$ cat config.mk
export PLATFORM = asap7
export DESIGN_NAME = cus43_tile_serializer_flat
export DESIGN_NICKNAME = d
export VERILOG_FILES = /design/src/rtl/cus43_tile_serializer_if.sv /design/src/rtl/cus43_tile_serializer.sv /design/src/flat_wrapper.sv
export SDC_FILE = /design/constraint.sdc
export NUM_CORES = 1
export LEC_CHECK = 0
export BUFFER_PORTS_ARGS = -buffer_cell BUFx2_ASAP7_75t_R
export CAP_MARGIN = 10
export CORE_AREA = 1 1 9.9 11.8
export CORNER = TC
export CTS_BUF_LIST = BUFx16f_ASAP7_75t_R
export DETAILED_ROUTE_END_ITERATION = 8
export DIE_AREA = 0 0 10.9 12.8
export HOLD_SLACK_MARGIN = 10.0
export PLACE_DENSITY = 0.86
export RECOVER_POWER = 50
export SYNTH_ARGS = -nofsm -noshare
export SYNTH_HDL_FRONTEND = slang
export SYNTH_SLANG_ARGS = --single-unit
export TNS_END_PERCENT = 10
$ cat constraint.sdc
# times in ps, capacitances in fF
create_clock -name CLK_6M -period 470 [get_ports CLK_6M]
set_input_delay 70.5 -clock CLK_6M [delete_from_list [all_inputs] [get_ports CLK_6M]]
set_output_delay 70.5 -clock CLK_6M [all_outputs]
set_load 5 [all_outputs]
$ cat src/rtl/cus43_tile_serializer_if.sv
`default_nettype none
// ============================================================================
//  Module   : cus43_tile_serializer_if
//  Purpose  : Bus bundle between the tilemap fetch side / layer mixer and one
//             tile pixel serializer (timing, load strobes, fetched data and
//             pixel outputs).
//  Revision : 1.0  initial release
// ============================================================================
interface cus43_tile_serializer_if #(
  parameter int ATTR_W = 8
);
  logic              nHSYNC;
  logic              FLIP;
  logic [2:0]        FINE_X;
  logic              LOAD_ATTR;
  logic [ATTR_W-1:0] ATTR;
  logic              LOAD_GFX;
  logic [23:0]       GD;
  logic              CLR_UNDERRUN;
  logic [ATTR_W+2:0] PIXEL;
  logic              OPAQUE;
  logic              UNDERRUN;

  // Fetch / timing side: drives strobes and data, observes pixel outputs.
  modport master (
    output nHSYNC, FLIP, FINE_X, LOAD_ATTR, ATTR, LOAD_GFX, GD, CLR_UNDERRUN,
    input  PIXEL, OPAQUE, UNDERRUN
  );

  // Serializer side.
  modport slave (
    input  nHSYNC, FLIP, FINE_X, LOAD_ATTR, ATTR, LOAD_GFX, GD, CLR_UNDERRUN,
    output PIXEL, OPAQUE, UNDERRUN
  );
endinterface
`default_nettype wire

$ cat src/rtl/cus43_tile_serializer.sv
`default_nettype none
// ============================================================================
//  Module   : cus43_tile_serializer
//  Purpose  : Per-layer tile pixel serializer. Double-buffers the tile
//             attribute and a 3-bitplane gfx ROM row, then shifts out one
//             pixel per CLK_6M with fine scroll and flip, producing a colour
//             index plus opaque flag for the priority mixer.
//  Revision : 1.0  initial release
// ============================================================================
module cus43_tile_serializer #(
  parameter logic [2:0] TRANSPARENT_PEN = 3'd7,
  parameter int         ATTR_W          = 8
) (
  input  wire logic               CLK_6M,
  input  wire logic               rst,
  cus43_tile_serializer_if.slave  bus
);

  localparam logic [7:0] c_PLANE_ONES = 8'hFF;
  localparam logic [2:0] c_LAST_PIX   = 3'd7;

  // Pixel position within the current tile.
  logic [2:0]        hcnt_q, hcnt_d;

  // Buffer stage: written by the fetch strobes, consumed at tile boundaries.
  logic [ATTR_W-1:0] attr_buf_q, attr_buf_d;
  logic [23:0]       gfx_buf_q, gfx_buf_d;
  logic              pending_q, pending_d;

  // Shift stage: the tile currently being displayed.
  logic [ATTR_W-1:0] shift_attr_q, shift_attr_d;
  logic              flip_q, flip_d;
  logic [7:0]        p2_q, p2_d;
  logic [7:0]        p1_q, p1_d;
  logic [7:0]        p0_q, p0_d;

  // Output stage.
  logic [ATTR_W+2:0] pixel_q, pixel_d;
  logic              opaque_q, opaque_d;
  logic              underrun_q, underrun_d;

  logic              w_xfer;
  logic              w_starved;
  logic [2:0]        w_pen;

  // A tile boundary is the last pixel slot of an active (non-blanked) tile.
  assign w_xfer    = bus.nHSYNC && (hcnt_q == c_LAST_PIX);
  assign w_starved = w_xfer && !pending_q;

  // Pen currently at the output end of the shifter; the end depends on flip.
  always_comb begin
    if (flip_q) begin
      w_pen = {p2_q[0], p1_q[0], p0_q[0]};
    end else begin
      w_pen = {p2_q[7], p1_q[7], p0_q[7]};
    end
  end

  // Pixel counter: blanking presets the fine-scroll phase, active video counts.
  always_comb begin
    if (!bus.nHSYNC) begin
      hcnt_d = bus.FINE_X;
    end else begin
      hcnt_d = hcnt_q + 3'd1;
    end
  end

  // Buffer stage next state. The blanking/transfer clear of pending is applied
  // first so that a strobe on the same edge always leaves fresh data pending.
  always_comb begin
    attr_buf_d = attr_buf_q;
    gfx_buf_d  = gfx_buf_q;
    pending_d  = pending_q;

    if (!bus.nHSYNC || w_xfer) begin
      pending_d = 1'b0;
    end
    if (bus.LOAD_ATTR) begin
      attr_buf_d = bus.ATTR;
    end
    if (bus.LOAD_GFX) begin
      gfx_buf_d = bus.GD;
      pending_d = 1'b1;
    end
  end

  // Shift stage next state: flush during blanking, reload at tile boundary,
  // otherwise shift toward the output end with transparent fill.
  always_comb begin
    shift_attr_d = shift_attr_q;
    flip_d       = flip_q;
    p2_d         = p2_q;
    p1_d         = p1_q;
    p0_d         = p0_q;

    if (!bus.nHSYNC) begin
      p2_d = c_PLANE_ONES;
      p1_d = c_PLANE_ONES;
      p0_d = c_PLANE_ONES;
    end else if (w_xfer) begin
      shift_attr_d = attr_buf_q;
      flip_d       = bus.FLIP;
      if (pending_q) begin
        p2_d = gfx_buf_q[23:16];
        p1_d = gfx_buf_q[15:8];
        p0_d = gfx_buf_q[7:0];
      end else begin
        p2_d = c_PLANE_ONES;
        p1_d = c_PLANE_ONES;
        p0_d = c_PLANE_ONES;
      end
    end else if (flip_q) begin
      p2_d = {1'b1, p2_q[7:1]};
      p1_d = {1'b1, p1_q[7:1]};
      p0_d = {1'b1, p0_q[7:1]};
    end else begin
      p2_d = {p2_q[6:0], 1'b1};
      p1_d = {p1_q[6:0], 1'b1};
      p0_d = {p0_q[6:0], 1'b1};
    end
  end

  // Output stage next state; a starved boundary sets UNDERRUN over a clear.
  always_comb begin
    pixel_d    = {shift_attr_q, w_pen};
    opaque_d   = bus.nHSYNC && (w_pen != TRANSPARENT_PEN);
    underrun_d = underrun_q;
    if (bus.CLR_UNDERRUN) begin
      underrun_d = 1'b0;
    end
    if (w_starved) begin
      underrun_d = 1'b1;
    end
  end

  // Counter register.
  always_ff @(posedge CLK_6M) begin
    if (rst) begin
      hcnt_q <= 3'd0;
    end else begin
      hcnt_q <= hcnt_d;
    end
  end

  // Buffer registers; reset discards any load in progress.
  always_ff @(posedge CLK_6M) begin
    if (rst) begin
      attr_buf_q <= '0;
      gfx_buf_q  <= '0;
      pending_q  <= 1'b0;
    end else begin
      attr_buf_q <= attr_buf_d;
      gfx_buf_q  <= gfx_buf_d;
      pending_q  <= pending_d;
    end
  end

  // Shifter registers; reset leaves the shifter transparent.
  always_ff @(posedge CLK_6M) begin
    if (rst) begin
      shift_attr_q <= '0;
      flip_q       <= 1'b0;
      p2_q         <= c_PLANE_ONES;
      p1_q         <= c_PLANE_ONES;
      p0_q         <= c_PLANE_ONES;
    end else begin
      shift_attr_q <= shift_attr_d;
      flip_q       <= flip_d;
      p2_q         <= p2_d;
      p1_q         <= p1_d;
      p0_q         <= p0_d;
    end
  end

  // Output registers.
  always_ff @(posedge CLK_6M) begin
    if (rst) begin
      pixel_q    <= '0;
      opaque_q   <= 1'b0;
      underrun_q <= 1'b0;
    end else begin
      pixel_q    <= pixel_d;
      opaque_q   <= opaque_d;
      underrun_q <= underrun_d;
    end
  end

  assign bus.PIXEL    = pixel_q;
  assign bus.OPAQUE   = opaque_q;
  assign bus.UNDERRUN = underrun_q;

endmodule
`default_nettype wire

$ cat src/flat_wrapper.sv
// flat-port wrapper written by rule: the top's interface ports become plain ports
module cus43_tile_serializer_flat 
#(
  parameter logic [2:0] TRANSPARENT_PEN = 3'd7,
  parameter int         ATTR_W          = 8
)
  (CLK_6M, rst, bus_nHSYNC, bus_FLIP, bus_FINE_X, bus_LOAD_ATTR, bus_ATTR, bus_LOAD_GFX, bus_GD, bus_CLR_UNDERRUN, bus_PIXEL, bus_OPAQUE, bus_UNDERRUN);
  cus43_tile_serializer_if #(.ATTR_W(ATTR_W)) bus_i ();
  input  wire logic CLK_6M;
  input  wire logic rst;
  input wire logic [$bits(bus_i.nHSYNC)-1:0] bus_nHSYNC;
  input wire logic [$bits(bus_i.FLIP)-1:0] bus_FLIP;
  input wire logic [$bits(bus_i.FINE_X)-1:0] bus_FINE_X;
  input wire logic [$bits(bus_i.LOAD_ATTR)-1:0] bus_LOAD_ATTR;
  input wire logic [$bits(bus_i.ATTR)-1:0] bus_ATTR;
  input wire logic [$bits(bus_i.LOAD_GFX)-1:0] bus_LOAD_GFX;
  input wire logic [$bits(bus_i.GD)-1:0] bus_GD;
  input wire logic [$bits(bus_i.CLR_UNDERRUN)-1:0] bus_CLR_UNDERRUN;
  output wire logic [$bits(bus_i.PIXEL)-1:0] bus_PIXEL;
  output wire logic [$bits(bus_i.OPAQUE)-1:0] bus_OPAQUE;
  output wire logic [$bits(bus_i.UNDERRUN)-1:0] bus_UNDERRUN;
  assign bus_i.nHSYNC = bus_nHSYNC;
  assign bus_i.FLIP = bus_FLIP;
  assign bus_i.FINE_X = bus_FINE_X;
  assign bus_i.LOAD_ATTR = bus_LOAD_ATTR;
  assign bus_i.ATTR = bus_ATTR;
  assign bus_i.LOAD_GFX = bus_LOAD_GFX;
  assign bus_i.GD = bus_GD;
  assign bus_i.CLR_UNDERRUN = bus_CLR_UNDERRUN;
  assign bus_PIXEL = bus_i.PIXEL;
  assign bus_OPAQUE = bus_i.OPAQUE;
  assign bus_UNDERRUN = bus_i.UNDERRUN;
  cus43_tile_serializer #(.TRANSPARENT_PEN(TRANSPARENT_PEN), .ATTR_W(ATTR_W)) u_core (.CLK_6M(CLK_6M), .rst(rst), .bus(bus_i));
endmodule
After elaboration in Yosys (flattened, before gate mapping) --
Index checks and enable logic that the tools add are counted.
Cells by class: add/subtract/negate cells 1, multipliers 0, divide/modulo/power cells 0, magnitude comparators 0, equality and inequality tests 2, shift-type cells 0, mux-type cells 15, bitwise logic cells 1, reductions and logical operators 10
Operators with widths (number):
- 2-to-1 mux 8 bit | 9
- 2-to-1 mux 3 bit | 2
- 2-to-1 mux 1 bit | 4
- nonzero test 2 bit | 2
- adder 3 x 1 -> 3 bit (second input constant) | 1
- == test 3 bit (second input constant) | 1
- logical AND 1 bit | 3
- inequality test 3 bit (second input constant) | 1
- logical NOT 1 bit | 2
- AND reduction 2 bit | 1
- OR reduction 2 bit | 1
- logical OR 1 bit | 1
- NOT 1 bit | 1
Word-level totals: flip-flop bits (word level) 82, bits in latches 0, bits in writable memories 0, ROM bits 0, input bits 42, output and inout port bits 13, logic and storage cells 41, memories 0

Longest topological paths before layout --
Gate-level depths: netlist (run 1).
depth in word-level cells 5, gate-level depth with buffers 6, gate-level depth less buffers 4

Least setup slack after synthesis (run 1) --
OpenSTA, ideal clock, no wires.
path kind register to register, start point reg u_core.hcnt_q[0], end point reg u_core.shift_attr_q[0], library setup time 20.1 ps, data arrival time 184.6 ps, data required time 449.9 ps, path slack 265.3 ps, cell stages (with the launch flop) 6, path buffers 1, clock period less this slack 204.7 ps, cell sequence DFFHQNx1 > NOR3x2 > AND2x4 > BUFx12f > NAND2x1 > OA211x2
Between the ends: word-level cells in the longest chain between the ends 3
RTL lines:
- start: declaration | line cus43_tile_serializer.sv:23 | logic [2:0] hcnt_q, hcnt_d;
- start signal: assignment | line cus43_tile_serializer.sv:141 | hcnt_q <= hcnt_d;
- == test 3 bit | line cus43_tile_serializer.sv:47 | assign w_xfer = bus.nHSYNC && (hcnt_q == c_LAST_PIX);
- logical AND 1 bit | line cus43_tile_serializer.sv:47
- AND reduction 2 bit (no line)
- end signal: assignment | line cus43_tile_serializer.sv:167 | shift_attr_q <= shift_attr_d;
- end: declaration | line cus43_tile_serializer.sv:31 | logic [ATTR_W-1:0] shift_attr_q, shift_attr_d;
Every way passes these cells. A chain may end at the register's enable or synchronous reset.

Worst setup path in the final report (run 1) --
start point reg u_core.flip_q, end point reg u_core.p1_q[6]
Between the ends: word-level cells in the longest chain between the ends 2
RTL lines:
- start: declaration | line cus43_tile_serializer.sv:32 | logic flip_q, flip_d;
- start signal: assignment | line cus43_tile_serializer.sv:168 | flip_q <= flip_d;
- 2-to-1 mux 8 bit | line cus43_tile_serializer.sv:112 | end else if (flip_q) begin
- 2-to-1 mux 8 bit | line cus43_tile_serializer.sv:100 | end else if (w_xfer) begin
- end signal: assignment | line cus43_tile_serializer.sv:164 | p1_q <= c_PLANE_ONES;
- end signal: assignment | line cus43_tile_serializer.sv:170 | p1_q <= p1_d;
- end: declaration | line cus43_tile_serializer.sv:34 | logic [7:0] p1_q, p1_d;
Every way passes these cells.

==> results of run 1 <==
-- flip-flops by register name, indices dropped and copies added, names as in the netlist --
register / cells
u_core.hcnt_q: 3
u_core.gfx_buf_q: 24
u_core.attr_buf_q: 8
u_core.bus.PIXEL: 11
u_core.p1_q: 8
u_core.flip_q: 1
u_core.shift_attr_q: 8
u_core.pending_q: 1
u_core.p2_q: 8
u_core.p0_q: 8
u_core.bus.UNDERRUN: 1
u_core.bus.OPAQUE: 1
-- critical path: cells and delay by family, from the launching register on --
kind	cells	cell delay [ps]
AO/OA/AOI/OAI	2	55
buffers and inverters	2	120
AND/OR/NAND/NOR	1	21
flip-flops	1	49
-- cell usage after synthesis, drive strengths merged --
library cell  instances  area share, %
AND2                 40            7.1
OR2                   1           0.17
OR4                   2           0.41
OA21                  1           0.20
NOR3                  1           0.58
NAND2                44            7.8
AO21                 21            3.7
AND3                 32            5.6
XOR2                  1           0.32
OA22                  1           0.29
OAI21                24            5.6
OA211                45             10
INV                  30            2.6
OR3                   1           0.17
NOR2                 10            1.7
BUF                  28            5.3
DFFHQN               82             48
AOI21                 1           0.23
-- kinds of logic after synthesis --
logic type	synth area share, %
buffers and inverters	7.92
AND/OR/NAND/NOR	23.6
AO/OA/AOI/OAI	20.5
XOR/XNOR	0.320
flip-flops	47.7
-- metrics by stage --
step | util (%) | hold slack [ps] | setup slack [ps]
3_5_place_dp | 57.7 | 50.9 | 181
3_3_place_gp | 57.7 | 50.2 | 181
6_report | 62.2 | 47.9 | 201
5_1_grt | 62.2 | 46.6 | 192
2_1_floorplan | - | 49.4 | 265
4_1_cts | 62.2 | 48.8 | 204
-- routing by layer --
| metal | track usage [%] | wire length (um) | vias to the layer above |
|---|---|---|---|
| M2 | 13.8 | 290 | 1680 |
| M7 | 0 | 0 | - |
| M1 | - | - | 1294 |
| M6 | 0 | 0 | 0 |
| M5 | 3.13 | 40 | 0 |
| M4 | 3.24 | 47 | 43 |
| M3 | 13.7 | 380 | 120 |
-- worst max-delay path by stage --
| stage | from | to | slack, ps | cells past startpoint |
|---|---|---|---|---|
| final | u_core.flip_q$_SDFFE_PP0P_ | u_core.p1_q[6]$_SDFF_PP1_ | 201 | 5 |
| after global routing | u_core.flip_q$_SDFFE_PP0P_ | u_core.p1_q[5]$_SDFF_PP1_ | 192 | 5 |
| after CTS | u_core.flip_q$_SDFFE_PP0P_ | u_core.p1_q[6]$_SDFF_PP1_ | 204 | 5 |
| after detailed placement | rst | u_core.bus.OPAQUE$_SDFF_PP0_ | 181 | 4 |
| after global placement | rst | u_core.bus.OPAQUE$_SDFF_PP0_ | 181 | 4 |
| after floorplan | u_core.hcnt_q[0]$_SDFF_PP0_ | u_core.shift_attr_q[0]$_SDFFE_PP0P_ | 265 | 5 |
-- report_power, final --
group          switching (W)  internal [W]  leakage (nW)
clock network      0.0000929      0.000166          6.18
registers         0.00000541      0.000215          18.1
logic              0.0000153     0.0000156          29.3
total               0.000114      0.000397          53.6
-- final cells by class --
cell class              count  area, sq um  area share (%)
well taps                  78         2.27            3.92
clock inverters             5        0.671            1.16
clock buffers              11         3.53            6.08
flip-flops and latches     82         23.9            41.2
multi-input cells         225         22.2            38.3
inverters                  30         1.33            2.29
repair buffers             56         4.10            7.06
==> out/metrics.yaml, run 1 <==
outcome:
  status: "complete, no violations"
setup_path:
  endpoint_kind: "flop"
  crit_slowest_cell: "INVx1"
  reg2reg_from: "u_core.flip_q$_SDFFE_PP0P_"
  worstPathArrival_ps: 297
  rrSetupSlack_ps: 201
  ff2ff_path_depth: 5
  reg2reg_to: "u_core.p1_q[6]$_SDFF_PP1_"
  crit_chain: "BUFx3 > INVx1 > AO21x1 > AND2x2 > OAI21x1"
  cp-start-kind: "flop"
  cp_slowest_stage_delay_ps: 77
  required_ps: 498
  crit_type: "flop to flop"
  worstPathMaxFanout: 29
clocking:
  ctsHoldBuffers: 0
  clk_path_buf_depth: 2
  cts_resized: 0
  cts_setup_buffers: 0
  clock-sinks: 82
  clkLatencyLatePin_ps: 49
  cts_max_level: 3
  cts.reportedPaths.clkPinSlew_ps: 12
  cts-root-buf: "BUFx16f"
  cts_tree: "done"
  numCtsBuffers: 9
pwr:
  power_leakage_nw: 53.6
  powerDensity_nw_per_um2: 8790
  vdd_drop_max_mv: 3.12
  total_power_w: 0.000510
logic_synthesis:
  syn_nets: 407
  syn-cell-area_sq_um: 50.1
  syn-instance-count: 365
  synth_seq_cells: 82
  synth.distinct_cells: 24
  avgSynthCellArea_sq_um: 0.137
  ys_seq_area_share_pct: 47.7
  yosys_warnings: 1
drt:
  via_per_inst: 6.44
  num_vias: 3137
  ant_nets: 0
  post_drt_wl_per_cell_um: 1.56
  first_iter_violations: 64
  finalWirelength_um: 759
  drtPass1Iterations: 4
  drc: 0
sta:
  skew_ps: 5.82
  max_slew.worst_pin.slew_ps: 212
  hold_viol_final: 0
  slew_viol_final: 0
  finalSetupViolCount: 0
  fin_crit_sh_pct: 57.2
  fin_crit_ps: 269
  fin_setup_tns_ps: 0
  grt_setup_unrepaired: "no"
  slew_headroom_pct: 33.8
  max_freq_ghz: 3.72
final_layout:
  drive_above_1_share_pct: 40.1
  fin_area_sq_um: 58.0
  instances_no_fill: 487
  layout.cells.most_common: "DFFHQNx1"
  antenna_cells: 0
  final_cell_mix: "DFFHQNx1 (82), BUFx2 (55), OA211x2 (45), NAND2x1 (43), AND2x2 (39)"
  area_growth_pct: 15.8
  num-nets-final: 446
  fillers: 432
global_routing:
  grt_pass1_vias: 2939
  grtUsageTotal_pct: 6.89
  grt.overflow.total: 0
  grt_pass1_wl_mm: 1.25
  grt_max_degree: 50
floorplanning:
  core_sq_um: 93.3
  die_area_sq_um: 140
  start_util_pct: 53.7
  row_count: 39
  die_h_um: 12.8
  fp.dieW_um: 10.9
  ioPinCount: 55
worst_hold_path:
  hold_depth: 1
  min_to: "u_core.bus.PIXEL[9]$_SDFF_PP0_"
  hold_start: "u_core.shift_attr_q[6]$_SDFFE_PP0P_"
  hold_path.class: "flop to flop"
placed_design:
  dpl_cell_area_sq_um: 53.8
  dp.cells: 471
  io_buffers: 54
  gp_congestion: 0.520
  dp_hpwl_um: 519
flow_run:
  cap_violations: 0
(Power assumes the default switching activity.)
==> inputs of run 2 (changes only) <==
--- a/config.mk
+++ b/config.mk
@@ -5,15 +5,16 @@
 export SDC_FILE = /design/constraint.sdc
 export NUM_CORES = 1
 export LEC_CHECK = 0
+export ABC_AREA = 1
 export BUFFER_PORTS_ARGS = -buffer_cell BUFx2_ASAP7_75t_R
 export CAP_MARGIN = 10
-export CORE_AREA = 1 1 9.9 11.8
+export CORE_AREA = 1 1 10.7 12.8
 export CORNER = TC
 export CTS_BUF_LIST = BUFx16f_ASAP7_75t_R
 export DETAILED_ROUTE_END_ITERATION = 8
-export DIE_AREA = 0 0 10.9 12.8
+export DIE_AREA = 0 0 11.7 13.8
 export HOLD_SLACK_MARGIN = 10.0
-export PLACE_DENSITY = 0.86
+export PLACE_DENSITY = 0.85
 export RECOVER_POWER = 50
 export SYNTH_ARGS = -nofsm -noshare
 export SYNTH_HDL_FRONTEND = slang
==> constraint.sdc (replaced) <==
# times in ps, capacitances in fF
create_clock -name CLK_6M -period 230 [get_ports CLK_6M]
set_input_delay 34.5 -clock CLK_6M [delete_from_list [all_inputs] [get_ports CLK_6M]]
set_output_delay 34.5 -clock CLK_6M [all_outputs]
set_load 5 [all_outputs]
==> run 2 against run 1 <==
  * Worst setup slack worse by 180 ps
  * Sequential cell count unchanged
  * Cell area up 14%
  * Non-clock buffer count up 14
  * Power up 92%
  * Hold slack worse by 36 ps
  * Clock power up 70%
  * Register-to-register slack worse by 180 ps
  * Cell count up 16%
  * Area after synthesis up 15%
  * First-iteration DRC count up 1.6%
  * Sequential share of layout area down 5.1 points
  * Critical path type unchanged
==> out/metrics.yaml, run 2 <==
outcome:
  status: "complete, no violations"
sta:
  grt_setup_unrepaired: "no"
  fin_crit_ps: 212  # -56.4 ps
  worst_slack_ps: 17.6  # -184 ps
  slew_headroom_pct: 36.0  # +2.2 points
  skew_ps: 4.18  # -1.65 ps
  fin_setup_tns_ps: 0  # unchanged
  hold_ws_ps: 11.9  # -36.0 ps
  max_freq_ghz: 4.71  # +27%
  finalSetupViolCount: 0  # unchanged
  max_slew.worst_pin.slew_ps: 205  # -7.15 ps
  slew_viol_final: 0  # unchanged
  hold_viol_final: 0  # unchanged
  fin_crit_sh_pct: 92.4  # +35 points
placed_design:
  dp_hpwl_um: 657  # +27%
  io_buffers: 54  # unchanged
  gp_congestion: 0.523  # +0.56%
  dpl_worst_slack_ps: 8.95  # -172 ps
setup_path:
  cp_slowest_stage_delay_ps: 64  # -13 ps
  crit_type: "flop to flop"
  worstPathMaxFanout: 11  # -62%
  ff2ff_path_depth: 6  # +1
  endpoint_kind: "flop"
  reg2reg_to: "u_core.p2_q[0]$_SDFF_PP1_"
  crit_chain: "BUFx3 > NOR2x1 > NAND2x1 > BUFx6f > OAI21x1 > NAND3x1"
  rrSetupSlack_ps: 18  # -184 ps
  crit_start: "u_core.hcnt_q[0]$_SDFF_PP0_"
  cp.depth: 6  # +1
  crit_family: "flip-flops"
  cp_num_buf_inv: 2  # unchanged
  cp-start-kind: "flop"
  cp-endpoint: "u_core.p2_q[0]$_SDFF_PP1_"
  required_ps: 260  # -238 ps
  worstPathArrival_ps: 242  # -54 ps
  reg2reg_from: "u_core.hcnt_q[0]$_SDFF_PP0_"
  crit_slowest_cell: "DFFHQNx1"
final_layout:
  largest_register_ffs: 24  # unchanged
  area_growth_pct: 15.2
  layout.cells.most_common: "NAND2x1"
  regMostFlops: "u_core.gfx_buf_q"
  drive_above_1_share_pct: 32.3  # -7.8 points
  fillers: 550  # +27%
  regArea_sq_um: 23.9  # unchanged
  final_cell_mix: "NAND2x1 (102), DFFHQNx1 (82), BUFx2 (57), INVx1 (44), AOI21x1 (36)"
  antenna_cells: 0  # unchanged
  multi_input_area_sq_um: 28.8  # +30%
  num-nets-final: 519  # +16%
floorplanning:
  core_sq_um: 112  # +20%
  row_count: 43  # +10%
  ioPinCount: 55  # unchanged
  die_area_sq_um: 161  # +16%
  fp.dieW_um: 11.7  # +7.3%
  start_util_pct: 51.3  # -2.4 points
  die_h_um: 13.8  # +7.8%
global_routing:
  grt.overflow.total: 0  # unchanged
  grt_pass1_vias: 3409  # +16%
  grt_max_degree: 36  # -28%
  grtUsageTotal_pct: 6.89  # about the same
  grt_pass1_wl_mm: 1.45  # +16%
pwr:
  vdd_drop_max_mv: 7.04  # +130%
  seqPwrFrac_pct: 46.1  # +2.9 points
  total_power_w: 0.000982  # +92%
  powerDensity_nw_per_um2: 14800  # +68%
  power_leakage_nw: 59.8  # +12%
  p_int_w: 0.000754  # +90%
  p_comb_share_pct: 9.0  # +2.9 points
  p_clk_share_pct: 44.9  # -5.8 points
  switchingPower_w: 0.000228  # +100%
  p_sw_share_pct: 23.2  # +0.91 points
logic_synthesis:
  synth.distinct_cells: 24  # unchanged
  syn_nets: 467  # +15%
  ys_seq_area_share_pct: 41.5  # -6.2 points
  synth_top_cell_by_area: "DFFHQNx1"
  synth_flop_cell: "DFFHQNx1"
  yosysMostFrequentCell: "NAND2x1"
  avgSynthCellArea_sq_um: 0.135  # -1.3%
  synth.area.top_cells: "DFFHQNx1 (42%), NAND2x1 (16%), AOI21x1 (7.3%)"
  syn-cell-area_sq_um: 57.6  # +15%
  synth_seq_cells: 82  # unchanged
  synthTopCellsByCount: "NAND2x1 (102), DFFHQNx1 (82), INVx1 (42), AOI21x1 (36), OAI21x1 (32)"
  synth.top_cell.area_share_pct: 41.5  # -6.2 points
  async_reset_ff_share_pct: 0  # unchanged
  yosys_warnings: 1  # unchanged
  syn-instance-count: 425  # +16%
clocking:
  cts.reportedPaths.clkPinSlew_ps: 11  # about the same
  cts_tree: "done"
  clkLatencyLatePin_ps: 48  # about the same
  cts_resized: 0  # unchanged
  numCtsBuffers: 9  # unchanged
  cts_max_level: 3  # unchanged
  clock-sinks: 82  # unchanged
  clk_path_buf_depth: 2  # unchanged
  cts-root-buf: "BUFx16f"
drt:
  via_per_inst: 6.05  # -6.1%
  num_vias: 3424  # +9.1%
  ant_nets: 0  # unchanged
  first_iter_violations: 65  # +1.6%
  finalWirelength_um: 848  # +12%
  drc: 0  # unchanged
  post_drt_wl_per_cell_um: 1.50  # -3.9%
  drtPass1Iterations: 4  # unchanged
worst_hold_path:
  hold_path.class: "input port to flop"
flow_run:
  cap_violations: 0  # unchanged
## run 2: cell types whose count changed after synthesis, moves of 3 or more
cell     previous run  this run
NAND2x1            43       102
AND2x2             39         1
AOI21x1             1        36
AND3x1             32         0
AO21x1             21         1
OA211x2            45        25
NAND2x2             1        19
OA21x2              1        18
NAND3x1             0        15
INVx1              30        42
OAI21x1            24        32
INVx2               0         3
NOR2x1             10        13
## run 2: power by group through the flow
stage	sequential (W)	combinational, W	clock (W)
floorplan	0.000461	0.0000706	0
global placement	0.000461	0.0000866	0
detailed placement	0.000462	0.0000877	0
CTS	0.000453	0.0000886	0.000444
global route	0.000453	0.0000929	0.000457
finish	0.000452	0.0000883	0.000441
## run 2: metrics by stage
stage	cells	cell area (sq um)	utilization (%)
floorplan	425	57.6	-
global placement	550	63.0	56.1
detailed placement	550	63.0	56.1
CTS	566	66.3	59.1
global route	566	66.3	59.1
finish	566	66.3	59.1
## run 2: final cells by class
cell class / count / area share (%)
multi-input combinational: 266 / 43.4
sequential: 82 / 36.1
timing repair buffer: 70 / 8.51
clock buffer: 9 / 4.35
tap: 86 / 3.78
inverter: 48 / 3.41
clock inverter: 5 / 0.462
## run 2: layer usage
metal  track usage [%]  wire length (um)  vias to the layer above
M2                14.0               314                     1810
M5                3.02                42                        0
M7                   0                 0                        -
M1                   -                 -                     1455
M4                2.49                52                       39
M3                14.1               440                      120
M6                   0                 0                        0
## run 2: worst reg2reg max path: stages (launching register included)
cell and delay, ps:
DFFHQNx1 64, BUFx3 28, NOR2x1 20, NAND2x1 21, BUFx6f 28, OAI21x1 15, NAND3x1 19
## run 2: timing repair
action	in CTS	in global routing
hold buffers	2	0
hold endpoints to repair	2	0
endpoints found under the setup margin	0	0
setup buffers	0	0
## run 2: logic make-up after synthesis
| family | Yosys count | share of synthesized area (%) |
|---|---|---|
| buf+inv | 77 | 8.46 |
| simple gates | 153 | 27.5 |
| flops | 82 | 41.5 |
| compound gates | 112 | 22.2 |
| xor+xnor | 1 | 0.279 |
## run 2: worst min-delay path by stage
stage	to	slack, ps	startpoint	cells past startpoint
2_1_floorplan	u_core.hcnt_q[2]$_SDFF_PP0_	44	bus_FINE_X[2]	2
3_3_place_gp	u_core.bus.PIXEL[9]$_SDFF_PP0_	50	u_core.shift_attr_q[6]$_SDFFE_PP0P_	1
3_5_place_dp	u_core.bus.PIXEL[9]$_SDFF_PP0_	50	u_core.shift_attr_q[6]$_SDFFE_PP0P_	1
4_1_cts	u_core.attr_buf_q[5]$_SDFFE_PP0P_	10	bus_ATTR[5]	2
5_1_grt	u_core.attr_buf_q[5]$_SDFFE_PP0P_	11	bus_ATTR[5]	2
6_report	u_core.attr_buf_q[5]$_SDFFE_PP0P_	12	bus_ATTR[5]	2
==> inputs of run 3 (changes only) <==
--- a/config.mk
+++ b/config.mk
@@ -6,7 +6,7 @@
 export NUM_CORES = 1
 export LEC_CHECK = 0
 export ABC_AREA = 1
-export BUFFER_PORTS_ARGS = -buffer_cell BUFx2_ASAP7_75t_R
+export BUFFER_PORTS_ARGS = -buffer_cell BUFx4_ASAP7_75t_R
 export CAP_MARGIN = 10
 export CORE_AREA = 1 1 10.7 12.8
 export CORNER = TC
@@ -16,6 +16,7 @@
 export HOLD_SLACK_MARGIN = 10.0
 export PLACE_DENSITY = 0.85
 export RECOVER_POWER = 50
+export SLEW_MARGIN = 10
 export SYNTH_ARGS = -nofsm -noshare
 export SYNTH_HDL_FRONTEND = slang
 export SYNTH_SLANG_ARGS = --single-unit
==> constraint.sdc (replaced) <==
# times in ps, capacitances in fF
create_clock -name CLK_6M -period 230 [get_ports CLK_6M]
set_input_delay 23 -clock CLK_6M [delete_from_list [all_inputs] [get_ports CLK_6M]]
set_output_delay 23 -clock CLK_6M [all_outputs]
set_load 5 [all_outputs]
==> run 3 against run 2 <==
  * Largest power group is now clock
  * Sequential power about the same
  * Cell count increased by 1.9%
  * Global-route usage decreased by 0.058 points
  * Utilization increased by 2.4 points
  * Die area unchanged
  * Maximum frequency increased by 0.95%
==> out/metrics.yaml, run 3 (synthesis results as in run 2) <==
clocking:
  ctsHoldBuffers: 9  # +7
  numCtsBuffers: 9  # unchanged
  clock-sinks: 82  # unchanged
  clk_path_buf_depth: 2  # unchanged
  cts_resized: 0  # unchanged
  cts.reportedPaths.clkPinSlew_ps: 11  # about the same
  cts_tree: "done"
  cts_max_level: 3  # unchanged
  cts_setup_buffers: 0  # unchanged
  clkLatencyLatePin_ps: 48  # about the same
  cts-root-buf: "BUFx16f"
final_layout:
  area_growth_pct: 19.8
  drive_above_1_share_pct: 33.8  # +1.5 points
  layout.cells.most_common: "NAND2x1"
  num-nets-final: 528  # +1.7%
  final_cell_mix: "NAND2x1 (102), DFFHQNx1 (82), BUFx4 (53), INVx1 (44), AOI21x1 (36)"
  postLayoutCoreUtil_pct: 61.5  # +2.4 points
  regMostFlops: "u_core.gfx_buf_q"
  fin_area_sq_um: 69.0  # +4.0%
  largest_register_ffs: 24  # unchanged
  antenna_cells: 0  # unchanged
sta:
  grt_setup_unrepaired: "no"
  slew_headroom_pct: 35.7  # -0.28 points
  fin_crit_ps: 210  # -2.01 ps
  finalSetupViolCount: 0  # unchanged
  skew_ps: 5.76  # +1.59 ps
  fin_crit_sh_pct: 91.5  # -0.87 points
  max_freq_ghz: 4.75  # +0.95%
  max_slew.worst_pin.slew_ps: 206  # +0.898 ps
  hold_viol_final: 0  # unchanged
  slew_viol_final: 0  # unchanged
  worst_slack_ps: 19.6  # +2.01 ps
  fin_setup_tns_ps: 0  # unchanged
setup_path:
  worstPathMaxFanout: 9  # -2
  ff2ff_path_depth: 6  # unchanged
  reg2reg_from: "u_core.hcnt_q[1]$_SDFF_PP0_"
  cp-start-kind: "flop"
  endpoint_kind: "flop"
  required_ps: 269  # +9 ps
  crit_start: "u_core.hcnt_q[1]$_SDFF_PP0_"
  cp-endpoint: "u_core.p2_q[3]$_SDFF_PP1_"
  crit_type: "flop to flop"
  reg2reg_to: "u_core.p2_q[3]$_SDFF_PP1_"
  rrSetupSlack_ps: 20  # +2 ps
  worstPathArrival_ps: 249  # +7 ps
global_routing:
  grt_pass1_wl_mm: 1.45  # -0.34%
  grt_max_degree: 50  # +39%
  grt_pass1_vias: 3412  # +0.088%
  grtUsageTotal_pct: 6.83  # -0.058 points
  grt.overflow.total: 0  # unchanged
floorplanning:
  core_sq_um: 112  # unchanged
  ioPinCount: 55  # unchanged
  fp.dieW_um: 11.7  # unchanged
  start_util_pct: 51.3  # unchanged
  die_area_sq_um: 161  # unchanged
  die_h_um: 13.8  # unchanged
  row_count: 43  # unchanged
placed_design:
  io_buffers: 54  # unchanged
  gp_congestion: 0.508  # -2.7%
  dp_hpwl_um: 640  # -2.6%
  dpl_worst_slack_ps: 20.8  # +11.9 ps
  dpl_cell_area_sq_um: 64.7  # +2.7%
pwr:
  vdd_drop_max_mv: 7.50  # +6.5%
  power_leakage_nw: 64.4  # +7.7%
  total_power_w: 0.00103  # +4.9%
  powerDensity_nw_per_um2: 14900  # +0.88%
drt:
  num_vias: 3464  # +1.2%
  post_drt_wl_per_cell_um: 1.47  # -2.1%
  ant_nets: 0  # unchanged
  first_iter_violations: 32  # -51%
  finalWirelength_um: 846  # -0.24%
  drtPass1Iterations: 3  # -1
  drc: 0  # unchanged
  via_per_inst: 6.00  # -0.76%
outcome:
  status: "complete, no violations"
worst_hold_path:
  hold_path.class: "input port to flop"
  hold_depth: 3  # +1
flow_run:
  cap_violations: 0  # unchanged
## run 3: cell types whose count changed in the layout (fill, tap and decap cells not counted), sizes merged
cell	change
BUF	+10
INV	+1
## run 3: where the power goes
group | leakage [nW] | switching (W) | internal (W)
combinational | 40.9 | 0.0000500 | 0.0000489
sequential | 18.1 | 0.0000114 | 0.000441
clock | 5.47 | 0.000174 | 0.000305
total | 64.4 | 0.000236 | 0.000795
## run 3: worst max-delay path: stages (launching register included)
cell and delay (ps):
DFFHQNx1 69, NOR3x2 29, NAND2x2 20, INVx3 24, BUFx6f 31, NAND2x1 15, NAND2x1 10
## run 3: worst min path at each step
stage                                   startpoint                                to  slack (ps)
2_1_floorplan                        bus_FINE_X[2]       u_core.hcnt_q[2]$_SDFF_PP0_          33
3_3_place_gp   u_core.shift_attr_q[6]$_SDFFE_PP0P_    u_core.bus.PIXEL[9]$_SDFF_PP0_          50
3_5_place_dp   u_core.shift_attr_q[6]$_SDFFE_PP0P_    u_core.bus.PIXEL[9]$_SDFF_PP0_          50
4_1_cts                           bus_CLR_UNDERRUN  u_core.bus.UNDERRUN$_SDFFE_PP0P_          10
5_1_grt                                   bus_FLIP        u_core.flip_q$_SDFFE_PP0P_          10
6_report                                  bus_FLIP        u_core.flip_q$_SDFFE_PP0P_          12
## run 3: layout make-up
type,count,area [sq um]
Sequential cell,82,23.9
Inverter,48,2.26
Tap cell,86,2.51
Multi-Input combinational cell,266,28.8
Fill cell,523,43.3
Clock inverter,6,0.379
Timing Repair Buffer,79,7.92
Clock buffer,10,3.21
## run 3: per-stage QoR
step,std cells,hold slack (ps)
after global routing,577,10.1
final,577,11.6
after CTS,576,10.5
after global placement,551,49.6
after detailed placement,551,49.9
after floorplan,425,32.9
## run 3: layer usage
metal  track usage, %  vias to the layer above  routed length, um
M1                  -                     1475                  -
M3               14.1                      123                439
M4               2.39                       39                 57
M5               2.82                        0                 41
M6                  0                        0                  0
M7                  0                        -                  0
M2               14.0                     1827                307
